--- config.mk ---
export PLATFORM = ihp-sg13g2
export DESIGN_NAME = ahb_sink_master
export DESIGN_NICKNAME = d
export VERILOG_FILES = /design/src/rtl/ahb_bridge_pkg.sv /design/src/rtl/ahb_sink_master.sv
export SDC_FILE = /design/constraint.sdc
export NUM_CORES = 1
export LEC_CHECK = 0
export ABC_CLOCK_PERIOD_IN_PS = 2430
export BUFFER_PORTS_ARGS = -buffer_cell sg13g2_buf_1
export CORE_MARGIN = 20
export CORE_UTILIZATION = 56
export DETAILED_ROUTE_END_ITERATION = 6
export PLACE_DENSITY = 0.95
export SYNTH_ARGS = -nofsm -noshare
export SYNTH_HDL_FRONTEND = slang
export SYNTH_SLANG_ARGS = --single-unit
--- constraint.sdc ---
create_clock -name i_clk_sink -period 2.43 [get_ports i_clk_sink]
set_input_delay 0.486 -clock i_clk_sink [delete_from_list [all_inputs] [get_ports i_clk_sink]]
set_output_delay 0.486 -clock i_clk_sink [all_outputs]
set_load 0.02 [all_outputs]
--- src/rtl/ahb_bridge_pkg.sv ---
// Shared AHB-Lite constants and sink master
// state encoding for the AHB2AHB bridge.
package ahb_bridge_pkg;

  localparam logic [1:0] HTRANS_IDLE   = 2'b00;
  localparam logic [1:0] HTRANS_NONSEQ = 2'b10;
  localparam logic [2:0] HSIZE_WORD    = 3'b010;
  localparam logic [2:0] HBURST_SINGLE = 3'b000;
  localparam logic       HRESP_OKAY    = 1'b0;
  localparam logic       HRESP_ERROR   = 1'b1;

  localparam logic [31:0] ERR_PATTERN_DEF = 32'hDEAD_BEEF;

  localparam logic [2:0] ST_IDLE = 3'd0;
  localparam logic [2:0] ST_ADDR = 3'd1;
  localparam logic [2:0] ST_PIPE = 3'd2;
  localparam logic [2:0] ST_DATA = 3'd3;
  localparam logic [2:0] ST_ERR2 = 3'd4;

  typedef enum logic [2:0] {
    S_IDLE = ST_IDLE,
    S_ADDR = ST_ADDR,
    S_PIPE = ST_PIPE,
    S_DATA = ST_DATA,
    S_ERR2 = ST_ERR2
  } sm_state_t;

endpackage

--- src/rtl/ahb_sink_master.sv ---
// AHB-Lite master at the sink end of the bridge:
// turns the controller request stream into NONSEQ singles.
module ahb_sink_master
  import ahb_bridge_pkg::*;
#(
  parameter int ADDR_WIDTH = 32,
  parameter int DATA_WIDTH = 32,
  parameter logic [2:0] HSIZE_VAL = HSIZE_WORD,
  parameter logic [DATA_WIDTH-1:0] ERR_PATTERN =
    ERR_PATTERN_DEF
) (
  input  logic                  i_clk_sink,
  input  logic                  i_rstn_sink,
  input  logic                  i_valid,
  input  logic                  i_rd0_wr1,
  input  logic [ADDR_WIDTH-1:0] i_addr,
  input  logic [DATA_WIDTH-1:0] i_wr_data,
  output logic                  o_ready,
  input  logic                  i_hold,
  output logic                  o_busy,
  output logic                  o_rd_valid,
  output logic [DATA_WIDTH-1:0] o_rd_data,
  output logic                  o_err,
  output logic [ADDR_WIDTH-1:0] o_haddr,
  output logic [1:0]            o_htrans,
  output logic                  o_hwrite,
  output logic [2:0]            o_hsize,
  output logic [2:0]            o_hburst,
  output logic [DATA_WIDTH-1:0] o_hwdata,
  input  logic [DATA_WIDTH-1:0] i_hrdata,
  input  logic                  i_hready,
  input  logic                  i_hresp
);

  sm_state_t state_q;
  sm_state_t state_d;

  logic [DATA_WIDTH-1:0] wdata_q;
  logic dp_wr_q;
  logic b_held_q;
  logic err_rsp;
  logic rdy_st;
  logic acc;
  logic addr_done;
  logic data_done;
  logic data_err;
  logic enter_err;
  logic reissue;

  assign err_rsp  = (i_hresp == HRESP_ERROR);
  assign o_busy   = (state_q != S_IDLE);
  assign o_hsize  = HSIZE_VAL;
  assign o_hburst = HBURST_SINGLE;

  always_comb begin
    rdy_st = 1'b0;
    unique case (state_q)
      S_IDLE:         rdy_st = 1'b1;
      S_ADDR, S_PIPE: rdy_st = i_hready && !err_rsp;
      S_DATA:         rdy_st = !err_rsp;
      default:        rdy_st = 1'b0;
    endcase
  end

  assign o_ready = i_rstn_sink && !i_hold && rdy_st;
  assign acc     = i_valid && o_ready;

  always_ff @(posedge i_clk_sink) begin
    if (!i_rstn_sink) state_q <= S_IDLE;
    else              state_q <= state_d;
  end

  always_comb begin
    state_d   = state_q;
    addr_done = 1'b0;
    data_done = 1'b0;
    data_err  = 1'b0;
    enter_err = 1'b0;
    reissue   = 1'b0;
    unique case (state_q)
      S_IDLE: begin
        if (acc) state_d = S_ADDR;
      end
      S_ADDR: begin
        if (i_hready) begin
          addr_done = 1'b1;
          state_d   = acc ? S_PIPE : S_DATA;
        end
      end
      S_PIPE: begin
        if (i_hready) begin
          addr_done = 1'b1;
          data_done = 1'b1;
          data_err  = err_rsp;
          state_d   = acc ? S_PIPE : S_DATA;
        end else if (err_rsp) begin
          enter_err = 1'b1;
          state_d   = S_ERR2;
        end
      end
      S_DATA: begin
        if (i_hready) begin
          data_done = 1'b1;
          data_err  = err_rsp;
          state_d   = acc ? S_ADDR : S_IDLE;
        end else if (err_rsp) begin
          enter_err = 1'b1;
          state_d   = S_ERR2;
        end else if (acc) begin
          state_d = S_PIPE;
        end
      end
      S_ERR2: begin
        if (i_hready) begin
          data_done = 1'b1;
          data_err  = 1'b1;
          reissue   = b_held_q;
          state_d   = b_held_q ? S_ADDR : S_IDLE;
        end
      end
      default: state_d = S_IDLE;
    endcase
  end

  // The cancelled pipelined address stays in o_haddr
  // and is replayed as NONSEQ once ERR2 completes.
  always_ff @(posedge i_clk_sink) begin
    if (!i_rstn_sink) begin
      o_haddr  <= '0;
      o_htrans <= HTRANS_IDLE;
      o_hwrite <= 1'b0;
      o_hwdata <= '0;
      wdata_q  <= '0;
      dp_wr_q  <= 1'b0;
      b_held_q <= 1'b0;
    end else begin
      if (acc) begin
        o_haddr  <= i_addr;
        o_hwrite <= i_rd0_wr1;
        o_htrans <= HTRANS_NONSEQ;
        wdata_q  <= i_wr_data;
      end else if (addr_done || enter_err) begin
        o_htrans <= HTRANS_IDLE;
      end else if (reissue) begin
        o_htrans <= HTRANS_NONSEQ;
      end
      if (addr_done) begin
        o_hwdata <= wdata_q;
        dp_wr_q  <= o_hwrite;
      end
      if (enter_err) b_held_q <= (state_q == S_PIPE);
    end
  end

  always_ff @(posedge i_clk_sink) begin
    if (!i_rstn_sink) begin
      o_rd_valid <= 1'b0;
      o_rd_data  <= '0;
      o_err      <= 1'b0;
    end else begin
      o_rd_valid <= data_done && !dp_wr_q;
      o_err      <= data_done && data_err;
      if (data_done && !dp_wr_q)
        o_rd_data <= data_err ? ERR_PATTERN : i_hrdata;
    end
  end

endmodule

--- ihp-sg13g2_excerpts/config.mk ---
# Excerpt of ihp-sg13g2/config.mk
# A value set with ?= is a default, which the design's own settings replace.
export DONT_USE_CELLS += \
sg13g2_lgcp_1 \
sg13g2_sighold \
sg13g2_slgcp_1 \
sg13g2_dfrbp_2
export IO_PLACER_V ?= Metal2
export IO_PLACER_H ?= Metal3
export MIN_ROUTING_LAYER    ?= Metal2
export MAX_ROUTING_LAYER    ?= Metal5
--- ihp-sg13g2_excerpts/tech.lef ---
# Excerpt of ihp-sg13g2/lef/sg13g2_tech.lef
LAYER Metal2
  TYPE ROUTING ;
  DIRECTION VERTICAL ;
  PITCH 0.48 ;
  WIDTH 0.20 ;
END Metal2
LAYER Metal3
  TYPE ROUTING ;
  DIRECTION HORIZONTAL ;
  PITCH 0.42 ;
  WIDTH 0.20 ;
END Metal3
LAYER Metal4
  TYPE ROUTING ;
  DIRECTION VERTICAL ;
  PITCH 0.48 ;
  WIDTH 0.20 ;
END Metal4
LAYER Metal5
  TYPE ROUTING ;
  DIRECTION HORIZONTAL ;
  PITCH 0.42 ;
  WIDTH 0.20 ;
END Metal5
# Excerpt of ihp-sg13g2/lef/sg13g2_stdcell.lef
SITE CoreSite
  CLASS CORE ;
  SIZE 0.48 BY 3.78 ;
END CoreSite
--- ihp-sg13g2_excerpts/setRC.tcl ---
# Excerpt of ihp-sg13g2/setRC.tcl
# kohm/um and pF/um, for estimates until the routed wires are extracted.
set_layer_rc -layer Metal2 -resistance 2.53519E-03 -capacitance 1.69121E-04
set_layer_rc -layer Metal3 -resistance 1.54329E-03 -capacitance 1.82832E-04
set_layer_rc -layer Metal4 -resistance 6.31424E-04 -capacitance 1.66454E-04
set_layer_rc -layer Metal5 -resistance 6.84051E-04 -capacitance 8.57431E-05
set_wire_rc -signal -resistance 2.07259E-03 -capacitance 1.73072E-04
set_wire_rc -clock -resistance 2.48603E-03 -capacitance 1.44812E-04
--- ihp-sg13g2_excerpts/cells.lib ---
/* Parts of the Liberty data used for synthesis and timing (excerpt, values as in the source). It
   holds, for a selection of cell families, the type with the most instances after synthesis. Some
   cells of the worst setup path after synthesis are included. Delay tables are given for some arcs
   of that path, cut to the rows and columns near its slews and loads. Everything else is left out.
   */
/* ihp-sg13g2/lib/sg13g2_stdcell_typ_1p20V_25C.lib */
library (sg13g2_stdcell_typ_1p20V_25C) {
  delay_model : table_lookup;
  capacitive_load_unit (1,pf);
  leakage_power_unit : "1pW";
  time_unit : "1ns";
  voltage_unit : "1V";
  nom_temperature : 25;
  nom_voltage : 1.2;
  operating_conditions (sg13g2_stdcell_typ_1p20V_25C) {
    process : 1;
    temperature : 25;
    voltage : 1.2;
  }
  lu_table_template (TIMING_DELAY_7x7ds1) {
    variable_1 : input_net_transition;
    variable_2 : total_output_net_capacitance;
  }
  cell (sg13g2_a21oi_1) {
    area : 9.072;
    cell_leakage_power : 114.477;
    pin (Y) {
      direction : "output";
      function : "!((A1*A2)+B1)";
      max_capacitance : 0.3;
    }
    pin (A1) {
      direction : "input";
      capacitance : 0.00301392;
    }
    pin (A2) {
      direction : "input";
      capacitance : 0.00304949;
    }
    pin (B1) {
      direction : "input";
      capacitance : 0.00287829;
    }
  }
  cell (sg13g2_and2_1) {
    area : 9.072;
    cell_leakage_power : 137.61;
    pin (X) {
      direction : "output";
      function : "(A*B)";
      max_capacitance : 0.3;
    }
    pin (A) {
      direction : "input";
      capacitance : 0.00254256;
    }
    pin (B) {
      direction : "input";
      capacitance : 0.00253612;
    }
  }
  cell (sg13g2_buf_2) {
    area : 9.072;
    pin (X) {
      direction : "output";
      function : "A";
      max_capacitance : 0.6;
      timing () {
        related_pin : "A";
        timing_sense : positive_unate;
        timing_type : combinational;
        cell_fall (TIMING_DELAY_7x7ds1) {
          index_1 ("0.0186, 0.0966");
          index_2 ("0.001, 0.0468, 0.078");
          values ( \
            "0.0610477, 0.122568, 0.157706", \
            "0.0973287, 0.160149, 0.195372" \
          );
        }
      }
    }
    pin (A) {
      direction : "input";
      capacitance : 0.00261926;
    }
  }
  cell (sg13g2_dfrbpq_1) {
    area : 48.9888;
    cell_leakage_power : 510.516;
    pin (Q) {
      direction : "output";
      function : "IQ";
      max_capacitance : 0.3;
    }
    pin (CLK) {
      direction : "input";
      capacitance : 0.00276968;
    }
    pin (D) {
      direction : "input";
      capacitance : 0.00141962;
    }
    pin (RESET_B) {
      direction : "input";
      capacitance : 0.00508666;
    }
    ff (IQ,IQN) {
      clear : "RESET_B'";
      clocked_on : "CLK";
      next_state : "D";
    }
  }
  cell (sg13g2_mux2_1) {
    area : 18.144;
    cell_leakage_power : 246.339;
    pin (X) {
      direction : "output";
      function : "(!S*A0)+(S*A1)";
      max_capacitance : 0.3;
    }
    pin (A0) {
      direction : "input";
      capacitance : 0.00278055;
    }
    pin (A1) {
      direction : "input";
      capacitance : 0.00288461;
    }
    pin (S) {
      direction : "input";
      capacitance : 0.00505031;
    }
  }
  cell (sg13g2_nand2_1) {
    area : 7.2576;
    pin (Y) {
      direction : "output";
      function : "!(A*B)";
      max_capacitance : 0.3;
      timing () {
        related_pin : "A";
        timing_sense : negative_unate;
        timing_type : combinational;
        cell_fall (TIMING_DELAY_7x7ds1) {
          index_1 ("0.0966, 0.174");
          index_2 ("0.001, 0.0234");
          values ( \
            "0.0529312, 0.165599", \
            "0.0657727, 0.201198" \
          );
        }
      }
    }
    pin (A) {
      direction : "input";
      capacitance : 0.00288593;
    }
    pin (B) {
      direction : "input";
      capacitance : 0.00297812;
    }
  }
  cell (sg13g2_nor2_1) {
    area : 7.2576;
    pin (Y) {
      direction : "output";
      function : "!(A+B)";
      max_capacitance : 0.3;
      timing () {
        related_pin : "B";
        timing_sense : negative_unate;
        timing_type : combinational;
        cell_rise (TIMING_DELAY_7x7ds1) {
          index_1 ("0.0186, 0.0966");
          index_2 ("0.001, 0.0234, 0.039");
          values ( \
            "0.0354437, 0.167884, 0.257977", \
            "0.0583183, 0.203188, 0.293381" \
          );
        }
      }
    }
    pin (A) {
      direction : "input";
      capacitance : 0.00304068;
    }
    pin (B) {
      direction : "input";
      capacitance : 0.00291906;
    }
  }
  cell (sg13g2_o21ai_1) {
    area : 9.072;
    cell_leakage_power : 126.64;
    pin (Y) {
      direction : "output";
      function : "!((A1+A2)*B1)";
      max_capacitance : 0.3;
      timing () {
        related_pin : "A1";
        timing_sense : negative_unate;
        timing_type : combinational;
        cell_rise (TIMING_DELAY_7x7ds1) {
          index_1 ("0.0186, 0.0966, 0.174");
          index_2 ("0.001, 0.0234");
          values ( \
            "0.0668415, 0.223627", \
            "0.0953483, 0.256032", \
            "0.113884, 0.283765" \
          );
        }
      }
    }
    pin (A1) {
      direction : "input";
      capacitance : 0.00337155;
    }
    pin (A2) {
      direction : "input";
      capacitance : 0.0033406;
    }
    pin (B1) {
      direction : "input";
      capacitance : 0.00320963;
    }
  }
}
Cells and area after synthesis, for the excerpt's cell types
{ "synth_cell_usage": {"columns": ["cell_type", "n", "total_area_um2"], "rows": [
  ["dfrbpq_1", 137, 6711.5],
  ["and2_1", 100, 907.2],
  ["mux2_1", 98, 1778.1],
  ["o21ai_1", 32, 290.3],
  ["a21oi_1", 28, 254.0],
  ["nor2_1", 17, 123.4],
  ["buf_2", 12, 108.9],
  ["nand2_1", 4, 29.0],
  ["types not in the excerpt (19)", 95, 997.6],
  ["all cells", 523, 11200.0]
]} }

Cell delays on the worst setup path before layout
OpenSTA, ideal clock, no wires.
{ "synth_path_start": {"kind": "input to output", "input_arrival_ns": 0.4860} }
{ "synth_path_arcs": {"columns": ["cell_type", "arc", "edge_in_out", "in_slew_ns", "load_cap_pF", "arc_delay_ns", "out_arrival_ns"], "rows": [
  ["buf_2", "A->X", "fall->fall", 0.0000, 0.0263, 0.0863, 0.5723],
  ["o21ai_1", "A1->Y", "fall->rise", 0.0520, 0.0088, 0.1341, 0.7064],
  ["nand2_1", "A->Y", "rise->fall", 0.1244, 0.0028, 0.0675, 0.7739],
  ["nor2_1", "B->Y", "fall->rise", 0.0481, 0.0200, 0.1604, 0.9343]
]} }
{ "synth_capture": {"t_arrival_ns": 0.9343, "required_time_ns": 1.9440, "slack_ns": 1.0097} }

==> run_results.csv <==
group,metric,value,unit
setup_path,critPathKind,"flop to primary output",
power_and_ir_drop,p_leak,0.375,uW
route,ant_nets,0,
grt,grt_pass1_wl,36600,um
cells_and_area,antennaDiodeCount,0,
timing,rsz0062_at_grt,"no",
synthesis,ys_seq_elements,137,
place,dpl.hpwl,18300,um
setup_path,cp_data_required_time,1.94,ns
hold_path,hold_class,"flop to flop",
synthesis,synth_top_flop_cell,"dfrbpq_1",
clock_network,cts_root_buf,"buf_8",
setup_path,max_stage_delay,0.18,ns
cells_and_area,fin_area,15000,um^2
timing,slew-limit-headroom,83.4,%
clock_network,post-cts-setup-buffers,0,
synthesis,yosysWarnings,1,
clock_network,cts.sinks,137,
timing,fmax,0.564,GHz
grt,track_usage,9.82,%
floorplan,nWellTaps,0,
synthesis,netlist_area,11200,um^2
floorplan,core,19200,um^2
clock_network,htree_levels,5,
setup_path,cp_top_family,"buffers and inverters",
floorplan,die_x,181,um
place,place_ws,0.566,ns
synthesis,synthTopCellsByArea,"dfrbpq_1 60%, mux2_1 16%, and2_1 8.1%",
synthesis,avgSynthCellArea,21.4,um^2
floorplan,die_y,181,um
timing,period_share,72.9,%
grt,grt_max_degree,17,
power_and_ir_drop,p_clk_share,44.2,%
timing,worstMarginPinSlew,0.416,ns
clock_network,numCtsBuffers,49,
timing,finClkSkew,0.00778,ns
grt,grt_remaining_overflow,0,
setup_path,critPathMaxFanout,8,
run,cap_violations,0,
floorplan,die_area,32900,um^2
synthesis,yosys.area.top_type_share,59.9,%
clock_network,insertion_delay,0.36,ns
grt,grt_pass1_vias,4899,
power_and_ir_drop,seq_power_share,50.2,%
place,placed_area,13500,um^2
power_and_ir_drop,p_int,5260,uW
timing,hold_violations,0,
timing,drv_fanout,1,
setup_path,arrival,1.29,ns
synthesis,ys_seq_area_share,59.9,%
power_and_ir_drop,swShare,16.6,%
floorplan,placementRows,36,
route,wirelength,24100,um
setup_path,cpMostUsedCell,"buf_1",
floorplan,initial_core_util,58.3,%
route,vias,4666,
synthesis,synth_common_cells,"137 x dfrbpq_1, 100 x and2_1, 98 x mux2_1, 32 x o21ai_1, 28 x a21oi_1",
route,drc,0,
status,outcome,"finished with violations",
setup_path,start_kind,"flop",
timing,setup_ws,0.658,ns
setup_path,crit_buf_inv,2,
grt,antenna_found_initial,0,
power_and_ir_drop,design_power_total,6310,uW
cells_and_area,syn_to_final_growth,34.3,%
clock_network,cts_hold_buf,0,
clock_network,clockBufferDepth,3,
place,io_buffers,204,
synthesis,synth_cells,523,
synthesis,yosysUniqueCellTypes,27,
place,place.gp.congestion,0.558,
timing,final-setup-viol-count,0,
status,violations,"fanout limit",
clock_network,cts_resized,0,
power_and_ir_drop,netSwitchingPower,1050,uW
cells_and_area,post_route_cells_drive_above_1_share,5.47,%
clock_network,cts_tree,"done",
clock_network,clk_transition_reported_paths,0.03,ns
floorplan,io_pins,212,
route,drtIter0Drc,268,
power_and_ir_drop,p_comb_share,5.6,%
timing,finalSetupTns,0,ns
route,wire_per_inst,25.9,um
setup_path,crit_chain,"buf_1, a21oi_1, o21ai_1, nand2_1, nor2_1, buf_1",
synthesis,yosysMostFrequentCell,"dfrbpq_1",
setup_path,critPathSlowestCell,"dfrbpq_1",
timing,finalCriticalPeriod,1.77,ns
synthesis,synth_top_area_cell,"dfrbpq_1",
cells_and_area,nets,1028,
route,vias_per_cell,5.01,
timing,drv_slew,0,
route,drtPass1Iterations,4,
power_and_ir_drop,irDropWorstVdd,3.66,mV
power_and_ir_drop,powerDensity,419,nW/um^2
setup_path,cp-end-kind,"primary output",
==> final cells by class <==
| cell class | instances | area [um^2] |
|---|---|---|
| clock buffer | 49 | 1500 |
| clock inverter | 9 | 49.0 |
| fill | 734 | 4160 |
| inverter | 27 | 147 |
| multi-input combinational | 311 | 3740 |
| sequential | 137 | 6710 |
| tie | 144 | 1050 |
| timing repair buffer | 255 | 1850 |
==> path summary, 6_finish.rpt <==
kind                            slack (ns)  depth (start not counted)       endpoint           from
worst max register to register        0.81                          8     o_haddr[5]     state_q[0]
worst min-delay path                  0.28                          2  o_rd_data[18]  o_rd_data[18]
worst max-delay path                  0.66                          6        o_ready     state_q[0]
worst min register to register        0.28                          2  o_rd_data[18]  o_rd_data[18]
==> cell families (layout without fill, tap and decap cells) <==
family          after synthesis  count (layout)  synth area share (%)
mux                          98              98                  15.9
xor+xnor                      1               1                 0.130
simple gates                142             142                  11.5
buf+inv                      73             340                  6.59
flops                       137             137                  59.9
other cells                   2             144                 0.130
compound gates               70              70                  5.89
==> registers in the layout, summed over array words and instances (netlist names) <==
| register | cells |
|---|---|
| o_htrans | 1 |
| b_held_q | 1 |
| o_hwdata | 32 |
| wdata_q | 32 |
| dp_wr_q | 1 |
| o_rd_valid | 1 |
| o_hwrite | 1 |
| o_haddr | 32 |
| o_rd_data | 32 |
| state_q | 3 |
| o_err | 1 |
==> layer usage <==
metal | wire length [um] | vias up | GRT usage (%)
Metal5 | 0 | - | 0
Metal4 | 751 | 0 | 0
Metal3 | 9300 | 123 | 13.3
Metal2 | 14100 | 2025 | 27.7
Metal1 | - | 2518 | -
==> placed cells by master, fill, tap and decap left out <==
master	netlist	routed
buf_1	21	254
tiehi	1	138
dfrbpq_1	137	137
and2_1	100	100
mux2_1	98	98
inv_1	27	36
buf_8	2	33
o21ai_1	32	32
a21oi_1	28	28
nor2_1	17	17
buf_16	4	16
a22oi_1	8	8
nand3_1	6	6
tielo	1	6
nand2_1	4	4
nand3b_1	3	3
nand2b_1	3	3
nor3_1	3	3
nor2b_1	2	2
a221oi_1	2	2
or3_1	1	1
or2_1	1	1
xor2_1	1	1
nor4_2	1	1
and4_1	1	1
buf_2	12	1
==> power groups by stage <==
stage / Clock [uW] / Sequential (uW) / Combinational [uW]
final: 2790 / 3170 / 353
after global routing: 2910 / 3170 / 388
after CTS: 2800 / 3170 / 348
after detailed placement: 0 / 3190 / 343
after global placement: 0 / 3190 / 336
after floorplan: 0 / 3210 / 230
==> stage by stage <==
stage               hold WS, ns  cells  utilization (%)
global placement          0.273    874             70.3
CTS                       0.286    932             78.3
global route              0.285    932             78.3
finish                    0.284    932             78.3
floorplan                 0.325    665                -
detailed placement        0.278    874             70.3
==> worst min-delay path: cells and delay by family (launching register included) <==
family	cells	cell delay [ns]
AO/OA/AOI/OAI	1	0.05
buffers and inverters	1	0.03
flip-flops	1	0.17
(Power assumes the default switching activity.)
